<file path="config.mk">
export PLATFORM = asap7
export DESIGN_NAME = adc_spi_reader
export DESIGN_NICKNAME = d
export VERILOG_FILES = /design/src/rtl/adc_spi_reader_pkg.sv /design/src/rtl/spi_clk_div.sv /design/src/rtl/adc_spi_reader.sv
export SDC_FILE = /design/constraint.sdc
export NUM_CORES = 1
export LEC_CHECK = 0
export ABC_AREA = 1
export ABC_CLOCK_PERIOD_IN_PS = 380
export BUFFER_PORTS_ARGS = -buffer_cell BUFx2_ASAP7_75t_R
export CAP_MARGIN = 15
export CORE_MARGIN = 2.5
export CORE_UTILIZATION = 55
export CORNER = TC
export CTS_BUF_LIST = BUFx2_ASAP7_75t_R BUFx4_ASAP7_75t_R BUFx8_ASAP7_75t_R
export CTS_CLUSTER_DIAMETER = 50
export DETAILED_ROUTE_END_ITERATION = 7
export PLACE_DENSITY_LB_ADDON = 0.1
export SLEW_MARGIN = 20
export SYNTH_ARGS = -nofsm -noshare
export SYNTH_HDL_FRONTEND = slang
export SYNTH_HIERARCHICAL = 1
export SYNTH_MINIMUM_KEEP_SIZE = 0
export SYNTH_SLANG_ARGS = --single-unit
</file>
<file path="constraint.sdc">
# times in ps, capacitances in fF
create_clock -name clk -period 380 [get_ports clk]
set_clock_uncertainty 20 [all_clocks]
set_input_delay 57 -clock clk [delete_from_list [all_inputs] [get_ports clk]]
set_output_delay 57 -clock clk [all_outputs]
set_load 3 [all_outputs]
</file>
<file path="src/rtl/adc_spi_reader_pkg.sv">
// Shared definitions for the ADC SPI frame: FSM states, frame length,
// field widths and bit offsets (also used by the converter-side SPI slave).
package adc_spi_reader_pkg;

    typedef enum logic [2:0] {
        IDLE,
        SETUP,
        SHIFT_LO,
        SHIFT_HI,
        HOLD,
        GAP
    } state_t;

    localparam int unsigned FRAME_LEN = 136;
    localparam int unsigned CNT_W     = 8;
    localparam int unsigned NPLC_W    = 10;
    localparam int unsigned CMD_W     = 16;

    localparam int unsigned PWM_W     = 32;
    localparam int unsigned RUNDOWN_W = 12;
    localparam int unsigned RES8_W    = 8;
    localparam int unsigned ERR_W     = 3;

    // LSB position of each field inside the received frame (bit 0 is pad)
    localparam int unsigned PWM_NB_LSB  = 104;
    localparam int unsigned PWM_PB_LSB  = 72;
    localparam int unsigned PWM_PA_LSB  = 40;
    localparam int unsigned RUNDOWN_LSB = 28;
    localparam int unsigned N64_LSB     = 20;
    localparam int unsigned P8_LSB      = 12;
    localparam int unsigned N1_LSB      = 4;
    localparam int unsigned ERR_LSB     = 1;

    typedef struct packed {
        logic [PWM_W-1:0]     pwm_nb;
        logic [PWM_W-1:0]     pwm_pb;
        logic [PWM_W-1:0]     pwm_pa;
        logic [RUNDOWN_W-1:0] rundown;
        logic [RES8_W-1:0]    n64;
        logic [RES8_W-1:0]    p8;
        logic [RES8_W-1:0]    n1;
        logic [ERR_W-1:0]     err;
    } result_t;

    // Command word placed at the head of the transmitted frame
    function automatic logic [CMD_W-1:0] make_cmd(input logic [NPLC_W-1:0] nplc);
        return CMD_W'(nplc);
    endfunction

endpackage

</file>
<file path="src/rtl/spi_clk_div.sv">
// Half-period tick generator: while enabled, tick pulses once every CLKDIV
// clk cycles; disabling restarts the count so each state gets a full period.
module spi_clk_div
    import adc_spi_reader_pkg::*;
#(
    parameter int unsigned CLKDIV = 4
) (
    input  logic clk,
    input  logic rst,
    input  logic en,
    output logic tick
);

    localparam logic [CNT_W-1:0] LAST = CNT_W'(CLKDIV - 1);

    logic [CNT_W-1:0] cnt_q;

    always_ff @(posedge clk) begin
        if (!rst || !en) begin
            cnt_q <= '0;
        end else if (cnt_q == LAST) begin
            cnt_q <= '0;
        end else begin
            cnt_q <= cnt_q + CNT_W'(1);
        end
    end

    assign tick = en && (cnt_q == LAST);

endmodule

</file>
<file path="src/rtl/adc_spi_reader.sv">
// SPI master that sends the integration command to the ADC converter and
// unpacks the returned runup/rundown frame into result registers.
module adc_spi_reader
    import adc_spi_reader_pkg::*;
#(
    parameter int unsigned CLKDIV     = 4,
    parameter int unsigned FRAME_BITS = FRAME_LEN
) (
    input  logic                 clk,
    input  logic                 rst,
    input  logic                 start,
    input  logic [NPLC_W-1:0]    nplc,
    output logic                 sck,
    output logic                 cs,
    output logic                 mosi,
    input  logic                 miso,
    output logic                 busy,
    output logic                 done,
    output logic [PWM_W-1:0]     pwm_nb,
    output logic [PWM_W-1:0]     pwm_pb,
    output logic [PWM_W-1:0]     pwm_pa,
    output logic [RUNDOWN_W-1:0] rundown,
    output logic [RES8_W-1:0]    n64,
    output logic [RES8_W-1:0]    p8,
    output logic [RES8_W-1:0]    n1,
    output logic [ERR_W-1:0]     err_code,
    output logic                 conv_err
);

    localparam logic [CNT_W-1:0] LAST_BIT = CNT_W'(FRAME_BITS);

    state_t                state_q, state_d;
    logic                  sck_q, sck_d;
    logic                  cs_q, cs_d;
    logic                  mosi_q, mosi_d;
    logic                  busy_q, busy_d;
    logic                  done_q, done_d;
    logic                  tail_q, tail_d;
    logic                  conv_err_q, conv_err_d;
    logic [FRAME_BITS-1:0] tx_q, tx_d;
    logic [FRAME_BITS-1:0] rx_q, rx_d;
    logic [CNT_W-1:0]      bitcnt_q, bitcnt_d;
    result_t               res_q, res_d;
    logic                  div_en;
    logic                  tick;

    assign div_en = (state_q != IDLE);

    spi_clk_div #(
        .CLKDIV(CLKDIV)
    ) u_clk_div (
        .clk (clk),
        .rst (rst),
        .en  (div_en),
        .tick(tick)
    );

    always_ff @(posedge clk) begin
        if (!rst) begin
            state_q    <= IDLE;
            sck_q      <= 1'b0;
            cs_q       <= 1'b1;
            mosi_q     <= 1'b0;
            busy_q     <= 1'b0;
            done_q     <= 1'b0;
            tail_q     <= 1'b0;
            conv_err_q <= 1'b0;
            tx_q       <= '0;
            rx_q       <= '0;
            bitcnt_q   <= '0;
            res_q      <= '0;
        end else begin
            state_q    <= state_d;
            sck_q      <= sck_d;
            cs_q       <= cs_d;
            mosi_q     <= mosi_d;
            busy_q     <= busy_d;
            done_q     <= done_d;
            tail_q     <= tail_d;
            conv_err_q <= conv_err_d;
            tx_q       <= tx_d;
            rx_q       <= rx_d;
            bitcnt_q   <= bitcnt_d;
            res_q      <= res_d;
        end
    end

    always_comb begin
        state_d    = state_q;
        sck_d      = sck_q;
        cs_d       = cs_q;
        mosi_d     = mosi_q;
        busy_d     = busy_q;
        done_d     = 1'b0;
        tail_d     = tail_q;
        conv_err_d = conv_err_q;
        tx_d       = tx_q;
        rx_d       = rx_q;
        bitcnt_d   = bitcnt_q;
        res_d      = res_q;

        case (state_q)
            IDLE: begin
                if (start) begin
                    state_d  = SETUP;
                    cs_d     = 1'b0;
                    busy_d   = 1'b1;
                    tx_d     = '0;
                    tx_d[FRAME_BITS-1 -: CMD_W] = make_cmd(nplc);
                    mosi_d   = tx_d[FRAME_BITS-1];
                    rx_d     = '0;
                    bitcnt_d = '0;
                    tail_d   = 1'b0;
                end
            end

            SETUP, SHIFT_LO: begin
                // miso is captured on the same edge that raises sck
                if (tick) begin
                    state_d  = SHIFT_HI;
                    sck_d    = 1'b1;
                    rx_d     = {rx_q[FRAME_BITS-2:0], miso};
                    bitcnt_d = bitcnt_q + CNT_W'(1);
                end
            end

            SHIFT_HI: begin
                if (tick) begin
                    sck_d = 1'b0;
                    if (bitcnt_q == LAST_BIT) begin
                        state_d = HOLD;
                        mosi_d  = 1'b0;
                    end else begin
                        state_d = SHIFT_LO;
                        tx_d    = {tx_q[FRAME_BITS-2:0], 1'b0};
                        mosi_d  = tx_q[FRAME_BITS-2];
                    end
                end
            end

            HOLD: begin
                // Two half-periods: the trailing sck-low half, then the hold itself
                if (tick) begin
                    if (!tail_q) begin
                        tail_d = 1'b1;
                    end else begin
                        state_d       = GAP;
                        cs_d          = 1'b1;
                        done_d        = 1'b1;
                        res_d.pwm_nb  = rx_q[PWM_NB_LSB +: PWM_W];
                        res_d.pwm_pb  = rx_q[PWM_PB_LSB +: PWM_W];
                        res_d.pwm_pa  = rx_q[PWM_PA_LSB +: PWM_W];
                        res_d.rundown = rx_q[RUNDOWN_LSB +: RUNDOWN_W];
                        res_d.n64     = rx_q[N64_LSB +: RES8_W];
                        res_d.p8      = rx_q[P8_LSB +: RES8_W];
                        res_d.n1      = rx_q[N1_LSB +: RES8_W];
                        res_d.err     = rx_q[ERR_LSB +: ERR_W];
                        conv_err_d    = (rx_q[ERR_LSB +: ERR_W] != '0);
                    end
                end
            end

            GAP: begin
                if (tick) begin
                    state_d = IDLE;
                    busy_d  = 1'b0;
                end
            end

            default: begin
                state_d = IDLE;
                sck_d   = 1'b0;
                cs_d    = 1'b1;
                mosi_d  = 1'b0;
                busy_d  = 1'b0;
            end
        endcase
    end

    assign sck      = sck_q;
    assign cs       = cs_q;
    assign mosi     = mosi_q;
    assign busy     = busy_q;
    assign done     = done_q;
    assign pwm_nb   = res_q.pwm_nb;
    assign pwm_pb   = res_q.pwm_pb;
    assign pwm_pa   = res_q.pwm_pa;
    assign rundown  = res_q.rundown;
    assign n64      = res_q.n64;
    assign p8       = res_q.p8;
    assign n1       = res_q.n1;
    assign err_code = res_q.err;
    assign conv_err = conv_err_q;

endmodule

</file>
==> flow_summary_export.csv, run 1 <==
group,metric,value,unit
global_routing,grt_pass1_wl,5660,um
timing,setup_slack,12.1,ps
logic_synthesis,ys_ff_latch,312,
setup_path,crit_path_max_incr_delay,58,ps
final_layout,final_cell_area,217,um^2
clock_network,cts-root-buf,"BUFx4",
route,drc,0,
final_layout,nFillCells,1845,
placed_design,dp_slack,22.5,ps
floorplan,start_util,55.7,%
run,max_cap_viol_count,0,
logic_synthesis,yosysSeqAreaShare,46.6,%
clock_network,clk_pin_slew,15,ps
pwr,p_comb_share,45.0,%
placed_design,gp_congestion,0.553,
pwr,switchingPower,0.00152,W
pwr,internal_power,0.00276,W
pwr,switching_share,35.5,%
global_routing,grt_pass1_vias,11200,
pwr,p_seq_share,37.0,%
timing,finalCriticalPeriod,368,ps
pwr,peakVddDrop,8.05,mV
setup_path,critical_path.max_fanout,46,
final_layout,n_antenna_cell,0,
setup_path,crit_required,440,ps
floorplan,core_area,350,um^2
setup_path,cpMostUsedCell,"INVx2",
global_routing,grt_overflow,0,
pwr,powerDensity,19700,nW/um^2
timing,relSlewSlack,67.5,%
floorplan,row_count,69,
clock_network,cts_tree,"built",
logic_synthesis,synth_cells,1491,
setup_path,critical_path_class,"register to register",
route,drt_iter0_markers,327,
setup_path,timing.rr.end,"rx_q[27]",
final_layout,syn2layout_area_growth,11.5,%
placed_design,place_area,206,um^2
clock_network,cts_buffers,38,
pwr,total_power,0.00428,W
worst_hold_path,min_from,"rst",
logic_synthesis,ys.warnings.count,33,
floorplan,die_h,23.8,um
clock_network,htreeDepth,2,
setup_path,cp-startpoint,"state_q[2]",
global_routing,grt_max_degree,148,
timing,fin_crit_sh,96.8,%
clock_network,cts.path.max_buffers,3,
timing,hold_viol,0,
logic_synthesis,ys_types,26,
route,ant_nets,0,
pwr,cellLeakagePower,193,nW
logic_synthesis,syn_area_per_cell,0.131,um^2
route,vias,12100,
route,wire_per_inst,1.95,um
setup_path,reg2reg_slack,12,ps
timing,timing.fmax,2720,MHz
outcome,status,"finished, final reports clean",
logic_synthesis,yosysTopAreaCellShare,46.6,%
clock_network,clk_latency,95,ps
timing,setup_viol,0,
global_routing,track_usage,7.34,%
route,drtPass1Iterations,4,
final_layout,layout_commonest_cell,"DFFHQNx1",
final_layout,drive_gt1_share,27.9,%
timing,rsz0062_at_grt,"false",
route,viasPerCell,6.70,
floorplan,dieArea,568,um^2
timing,slew_violations,0,
pwr,power.clock.fraction,18.0,%
final_layout,nNetsFinal,1655,
worst_hold_path,min_path_type,"input port to register",
final_layout,instances_no_fill,1805,
placed_design,dp_hpwl,2380,um
setup_path,cp.arrival,428,ps
timing,worst_pin_slew,104,ps
logic_synthesis,synth_nets,1505,
placed_design,placed_cells,1709,
setup_path,endpoint,"rx_q[27]",
setup_path,r2r_cells,11,
clock_network,cts.sinks,312,
timing,fin_tns_setup,0,ps
setup_path,r2r-start,"state_q[2]",
setup_path,cp_cell_sequence,"INVx2 > NOR2x2 > INVx2 > AND3x4 > INVx1 > AOI21x1 > NAND2x2 > INVx5 > BUFx10 > OA21x2 > NOR2x1",
setup_path,end_kind,"register",
logic_synthesis,synthTopCellsByArea,"DFFHQNx1, AO21x1, AOI21x1",
route,routed_wl,3530,um
logic_synthesis,netlist_area,195,um^2
logic_synthesis,yosys.area.top_type,"DFFHQNx1",
placed_design,portBuffers,154,
floorplan,io_pins,155,
final_layout,final_cell_mix,"DFFHQNx1, AO21x1, BUFx2",
floorplan,dieWidth,23.8,um
setup_path,slowest_stage,"DFFHQNx1",
setup_path,worst_setup_path_start_kind,"register",
-- Yosys cell counts, drive strengths merged --
cell type,count
AOI211,4
AOI21,157
NAND2,43
OR2,1
NOR3,3
BUF,113
NOR2,198
AND4,2
NAND3,2
INV,177
AND3,8
XNOR2,2
AO21,285
XOR2,1
OAI21,25
OA21,137
DFFHQN,312
AND2,19
OR3,2
-- cell type report --
type / instances / area (um^2) / share of cell area (%)
clock buffer: 62 / 8.95 / 4.12
clock inverter: 4 / 0.262 / 0.121
inverter: 177 / 7.98 / 3.67
multi-input combinational: 889 / 86.7 / 39.9
sequential: 312 / 91.0 / 41.8
tap: 138 / 4.02 / 1.85
timing repair buffer: 223 / 18.5 / 8.53
-- worst max-delay path: cells and delay by family (launching register included) --
kind / cells / cell delay, ps
AND/OR/NAND/NOR: 4 / 85
AO/OA/AOI/OAI: 2 / 51
buffers and inverters: 5 / 120
flip-flops: 1 / 58
-- kinds of logic after synthesis --
logic type / after synthesis / share of synthesized area, %
DFF: 312 / 46.6
buffers and inverters: 290 / 8.98
AOI/OAI and AO/OA: 608 / 31.2
and+or+nand+nor: 278 / 12.9
xor gates and xnor gates: 3 / 0.247
-- worst min path at each step --
stage / end / depth (start not counted)
floorplan: err_code[0] / 1
global placement: pwm_pb[16] / 1
detailed placement: pwm_pb[16] / 1
CTS: tail_q / 4
global route: bitcnt_q[7] / 4
finish: tx_q[130] / 4
-- power groups by stage --
| stage | logic [W] | clock network, W | registers (W) |
|---|---|---|---|
| floorplan | 0.00188 | 0 | 0.00158 |
| global route | 0.00202 | 0.000813 | 0.00160 |
| global placement | 0.00187 | 0 | 0.00162 |
| CTS | 0.00190 | 0.000780 | 0.00158 |
| finish | 0.00192 | 0.000770 | 0.00158 |
| detailed placement | 0.00189 | 0 | 0.00162 |
-- metrics by stage --
| step | hold slack [ps] | utilization [%] |
|---|---|---|
| global placement | 32.7 | 58.8 |
| finish | 12.2 | 62.1 |
| floorplan | 31.4 | - |
| global route | 9.52 | 62.1 |
| detailed placement | 32.9 | 58.8 |
| CTS | 8.55 | 62.0 |
-- sequential cells by signal, summed over array words and instances, names as in the netlist, 12 cells and up --
register / count
rundown: 12
pwm_nb: 32
rx_q: 136
tx_q: 15
pwm_pb: 32
pwm_pa: 32
-- routing by layer --
metal  vias up  global-route usage [%]  wire length, um  share of wire (%)
M2        6422                    17.6             1530                 43
M6           0                       0                0                  0
M7           -                       0                0                  0
M5           0                    1.61              113                3.2
M3         406                    13.9             1600                 45
M1        5138                       -                -                  -
M4         132                    2.74              287                8.1
-- what timing repair did --
item	CTS	global route
hold buffers	28	0
setup buffers	0	1
endpoints found under the hold margin	22	0
resized for setup	0	1
setup endpoints to repair	0	65
Note: power is estimated with default switching activity, not from simulation.
==> run 2: changes to the inputs <==
--- a/config.mk
+++ b/config.mk
@@ -16,6 +16,7 @@
 export CTS_CLUSTER_DIAMETER = 50
 export DETAILED_ROUTE_END_ITERATION = 7
 export PLACE_DENSITY_LB_ADDON = 0.1
+export RECOVER_POWER = 25
 export SLEW_MARGIN = 20
 export SYNTH_ARGS = -nofsm -noshare
 export SYNTH_HDL_FRONTEND = slang
==> run 2 against run 1 <==
  * Cell count stayed put
  * Sequential power hardly changed
  * Total power barely moved
  * Fmax fell by 0.76%
  * Sequential share of layout area hardly changed
  * Clock power about the same
  * Combinational power hardly changed
  * Core utilization about the same
  * Via count barely moved
  * Worst setup slack worse by 2.8 ps
  * Clock-buffer cell count unchanged
  * Global-route usage did not move
  * Critical endpoint unchanged
  * Largest power group unchanged
==> flow_summary_export.csv, run 2 (synthesis results as in run 1) <==
group,metric,value,unit
outcome,status,"finished, final reports clean",
final_layout,layout_commonest_cell,"DFFHQNx1",
clock_network,cts.path.max_buffers,3,
placed_design,dp_slack,22.5,ps
floorplan,core_area,350,um^2
route,drtPass1Iterations,4,
clock_network,cts-root-buf,"BUFx4",
floorplan,io_pins,155,
timing,rsz0062_at_grt,"false",
final_layout,final_cell_area,217,um^2
route,vias,12100,
clock_network,cts_buffers,38,
pwr,powerDensity,19700,nW/um^2
timing,worst_pin_slew,105,ps
setup_path,critical_path.max_fanout,46,
timing,hold_viol,0,
global_routing,grt_max_degree,148,
placed_design,dp_hpwl,2380,um
route,ant_nets,0,
final_layout,instances_no_fill,1805,
timing,setup_viol,0,
floorplan,die_h,23.8,um
clock_network,cts.sinks,312,
global_routing,grt_overflow,0,
timing,setup_slack,9.26,ps
final_layout,nNetsFinal,1655,
clock_network,clk_pin_slew,15,ps
timing,fin_crit_sh,97.6,%
route,drt_iter0_markers,333,
floorplan,start_util,55.7,%
final_layout,drive_gt1_share,27.9,%
pwr,peakVddDrop,8.05,mV
setup_path,cp.arrival,431,ps
placed_design,gp_congestion,0.553,
timing,timing.fmax,2700,MHz
setup_path,end_kind,"register",
timing,finalCriticalPeriod,371,ps
route,viasPerCell,6.70,
route,routed_wl,3520,um
final_layout,final_cell_mix,"DFFHQNx1, AO21x1, BUFx2",
floorplan,dieWidth,23.8,um
final_layout,n_antenna_cell,0,
clock_network,htreeDepth,2,
placed_design,portBuffers,154,
clock_network,cts_tree,"built",
run,max_cap_viol_count,0,
final_layout,top_register,"rx_q",
setup_path,critical_path_class,"register to register",
global_routing,grt_pass1_vias,11200,
placed_design,placed_cells,1709,
placed_design,place_area,206,um^2
route,wire_per_inst,1.95,um
floorplan,row_count,69,
timing,slew_violations,0,
global_routing,grt_pass1_wl,5660,um
timing,relSlewSlack,67.1,%
setup_path,crit_required,440,ps
clock_network,clk_latency,95,ps
timing,fin_tns_setup,0,ps
floorplan,dieArea,568,um^2
setup_path,worst_setup_path_start_kind,"register",
global_routing,track_usage,7.34,%
pwr,cellLeakagePower,193,nW
route,drc,0,
final_layout,syn2layout_area_growth,11.5,%
final_layout,largest_reg_flops,136,
worst_hold_path,min_path_type,"input port to register",
[run 2: critical path, stage by stage (launching register included)]
cell	delay, ps
DFFHQNx1	58
INVx2	22
NOR2x2	16
INVx2	12
AND3x4	31
INVx1	18
AOI21x1	20
NAND2x2	28
INVx5	25
BUFx10	41
OA21x2	32
NOR2x1	10
[run 2: repair_timing]
action,in CTS,in global routing
endpoints found under the hold margin,22,0
setup endpoints to repair,0,65
setup buffers,0,1
gates resized for setup,0,1
hold buffers,28,0
[run 2: final timing paths]
path / startpoint / endpoint / slack (ps) / cells after the start
max: state_q[2] / rx_q[27] / 9 / 11
min: rst / tx_q[130] / 12 / 4
max reg2reg: state_q[2] / rx_q[27] / 9 / 11
min reg2reg: pwm_pa[5] / pwm_pa[5] / 33 / 1
[run 2: report_power, final]
| part | switching, W | internal, W |
|---|---|---|
| Clock | 0.000335 | 0.000436 |
| Combinational | 0.00101 | 0.000914 |
| Sequential | 0.000176 | 0.00141 |
[run 2: layout make-up]
class,instances,area [um^2]
Clock buffer,62,8.95
Clock inverter,4,0.262
Fill cell,1845,133
Inverter,177,7.98
Multi-Input combinational cell,889,86.7
Sequential cell,312,91.0
Tap cell,138,4.02
Timing Repair Buffer,223,18.5
[run 2: stage by stage]
stage               hold WS, ps  power [W]  util (%)
floorplan                  31.4    0.00346         -
global placement           32.7    0.00349      58.8
detailed placement         32.9    0.00350      58.8
CTS                        8.55    0.00427      62.0
global route               9.52    0.00443      62.1
finish                     12.1    0.00428      62.1
[run 2: per-layer routing]
metal	GRT usage (%)	wire length, um	vias up
M4	2.74	279	132
M3	13.9	1600	400
M7	0	0	-
M1	-	-	5138
M6	0	0	0
M2	17.6	1530	6431
M5	1.61	113	0
==> run 3: changes to the inputs <==
--- a/config.mk
+++ b/config.mk
@@ -5,7 +5,6 @@
 export SDC_FILE = /design/constraint.sdc
 export NUM_CORES = 1
 export LEC_CHECK = 0
-export ABC_AREA = 1
 export ABC_CLOCK_PERIOD_IN_PS = 380
 export BUFFER_PORTS_ARGS = -buffer_cell BUFx2_ASAP7_75t_R
 export CAP_MARGIN = 15
@@ -15,6 +14,7 @@
 export CTS_BUF_LIST = BUFx2_ASAP7_75t_R BUFx4_ASAP7_75t_R BUFx8_ASAP7_75t_R
 export CTS_CLUSTER_DIAMETER = 50
 export DETAILED_ROUTE_END_ITERATION = 7
+export GPL_TIMING_DRIVEN = 0
 export PLACE_DENSITY_LB_ADDON = 0.1
 export RECOVER_POWER = 25
 export SLEW_MARGIN = 20
==> run 3 against run 2 <==
  * Cell count rose by 0.28%
  * Area after synthesis fell by 3.1%
  * Sequential share of layout area down 0.16 points
  * Register-to-register slack got worse by 5 ps
  * Clock power is 0.8% higher
  * Total power decreased by 56%
  * Sequential power fell by 38%
  * Critical endpoint is now bitcnt_q[5]
  * Largest power group is now registers
==> flow_summary_export.csv, run 3 <==
group,metric,value,unit
outcome,status,"finished, final reports clean",
final_layout,n_antenna_cell,0,
logic_synthesis,yosys.area.top_type,"DFFHQNx1",
setup_path,path_buf_inv,3,
setup_path,worst_setup_path_start_kind,"register",
global_routing,track_usage,7.99,%
placed_design,portBuffers,154,
timing,timing.fmax,2660,MHz
setup_path,r2r_cells,10,
worst_hold_path,min_path_type,"input port to register",
logic_synthesis,ys_ff_latch,312,
route,drt_iter0_markers,337,
route,wire_per_inst,2.11,um
setup_path,crit_path_max_incr_delay,53,ps
logic_synthesis,ys_types,30,
final_layout,instances_no_fill,1810,
setup_path,cp_top_family,"simple AND/OR/NAND/NOR gates",
floorplan,row_count,67,
route,drt-m2-wl,1590,um
floorplan,start_util,56.6,%
timing,hold_viol,0,
logic_synthesis,netlist_area,189,um^2
setup_path,crit_required,440,ps
final_layout,layout_commonest_cell,"DFFHQNx1",
clock_network,htreeDepth,2,
setup_path,timing.rr.end,"bitcnt_q[5]",
clock_network,clk_pin_slew,15,ps
logic_synthesis,ys.warnings.count,33,
logic_synthesis,synthTopCellsByArea,"DFFHQNx1, OA211x2, OA21x2",
placed_design,gp_congestion,0.551,
setup_path,cp_cell_sequence,"BUFx6f > AND3x4 > INVx3 > AND4x2 > AND2x4 > AOI21x1 > BUFx6f > OR3x1 > XOR2x2 > AND3x1",
setup_path,reg2reg_slack,4,ps
logic_synthesis,yosysMostFrequentCell,"DFFHQNx1",
logic_synthesis,ys.flop_type,"DFFHQNx1",
final_layout,top_register,"rx_q",
floorplan,core_area,334,um^2
final_layout,final_cell_mix,"DFFHQNx1, BUFx2, INVx1",
worst_hold_path,min_to,"tx_q[127]",
route,routed_wl,3830,um
route,wl_m3,1760,um
floorplan,die_h,23.5,um
logic_synthesis,synth_nets,1443,
timing,worst_pin_slew,96.5,ps
route,wl_m4,356,um
clock_network,cts-root-buf,"BUFx4",
clock_network,cts.sinks,312,
timing,setup_viol,0,
final_layout,drive_gt1_share,41.8,%
timing,fin_crit_sh,98.9,%
logic_synthesis,synth_common_cells,"DFFHQNx1, INVx1, OA211x2",
global_routing,grt_overflow,0,
timing,relSlewSlack,69.8,%
global_routing,grt_pass1_vias,11500,
route,ant_nets,0,
logic_synthesis,synthArstFlopShare,0,%
pwr,cellLeakagePower,228,nW
timing,rsz0062_at_grt,"true",
route,top_layer,"M5",
run,max_cap_viol_count,0,
timing,slew_violations,0,
global_routing,grt_pass1_wl,5920,um
global_routing,grt_max_degree,12,
worst_hold_path,min_from,"nplc[7]",
setup_path,slowest_stage,"DFFHQNx1",
route,vias,12800,
clock_network,cts.path.max_buffers,3,
clock_network,clk_latency,94,ps
final_layout,utilization,65.3,%
floorplan,dieArea,554,um^2
floorplan,dieWidth,23.5,um
route,drc,0,
pwr,total_power,0.00189,W
logic_synthesis,synth_cells,1429,
setup_path,r2r-start,"state_q[2]",
floorplan,io_pins,155,
route,drtPass1Iterations,4,
placed_design,placed_cells,1717,
timing,finalCriticalPeriod,376,ps
setup_path,cp.arrival,436,ps
worst_hold_path,whs_path_depth,4,
logic_synthesis,yosysTopAreaCellShare,48.1,%
final_layout,nNetsFinal,1662,
timing,fin_tns_setup,0,ps
logic_synthesis,yosysSeqAreaShare,48.1,%
logic_synthesis,syn_area_per_cell,0.132,um^2
route,viasPerCell,7.07,
final_layout,syn2layout_area_growth,15.4,%
clock_network,cts_buffers,38,
pwr,peakVddDrop,2.76,mV
setup_path,critical_path.max_fanout,7,
setup_path,critical_path_class,"register to register",
setup_path,cpMostUsedCell,"BUFx6f",
clock_network,cts_tree,"built",
setup_path,end_kind,"register",
final_layout,largest_reg_flops,136,
placed_design,dp_hpwl,2740,um
pwr,powerDensity,8680,nW/um^2
## run 3: worst max-delay path by stage
stage	start	end	slack [ps]	depth (start not counted)
2_1_floorplan	state_q[1]	bitcnt_q[4]	-6	10
3_3_place_gp	state_q[1]	bitcnt_q[4]	-36	10
3_5_place_dp	state_q[1]	bitcnt_q[4]	-36	10
4_1_cts	state_q[1]	rx_q[124]	-4	11
5_1_grt	state_q[2]	bitcnt_q[5]	-5	10
6_report	state_q[2]	bitcnt_q[5]	4	10
## run 3: area by class of cell
class	count	area, um^2
Clock inverter	4	0.277
Timing Repair Buffer	181	13.9
Fill cell	1758	116
Tap cell	134	3.91
Sequential cell	312	91.0
Buffer	115	10.7
Inverter	171	7.54
Multi-Input combinational cell	829	81.9
Clock buffer	64	9.10
## run 3: worst min-delay path: cells and delay by family
kind,cells,cell delay (ps)
compound gates,2,37
buf+inv,1,13
simple gates,1,18
## run 3: power breakdown
part / internal (W) / total (W) / switching, W
clock network: 0.000441 / 0.000777 / 0.000336
logic: 0.0000478 / 0.000132 / 0.0000840
registers: 0.000982 / 0.000984 / 0.00000246
total: 0.00147 / 0.00189 / 0.000423
## run 3: stage by stage
stage / area (um^2) / setup slack [ps] / hold slack, ps
final: 218 / 4.22 / 13.3
after global routing: 218 / -4.56 / 8.22
after CTS: 216 / -4.07 / 9.75
after detailed placement: 205 / -36.2 / 47.4
after global placement: 205 / -36.2 / 45.4
after floorplan: 190 / -5.67 / 43.3
## run 3: logic make-up (layout without fill, tap and decap cells)
kind of cell           after synthesis  after routing  synth area share (%)
AO/OA/AOI/OAI                      329            329                  19.2
flip-flops                         312            312                  48.1
buffers and inverters              288            535                  8.72
XOR/XNOR                            10             10                 0.848
AND/OR/NAND/NOR                    490            490                  23.1
## run 3: layer usage
metal,vias up,GRT usage (%)
M7,-,0
M6,0,0
M5,0,1.65
M4,135,2.76
M3,608,15.6
M2,6886,18.8
M1,5173,-
## run 3: repair_timing
action,4_1_cts,5_1_grt
setup buffers,10,6
cloned,1,4
hold buffers,6,0
endpoints found under the setup margin,288,219
pin swaps,3,29
hold endpoints to repair,5,0
resized for setup,7,54
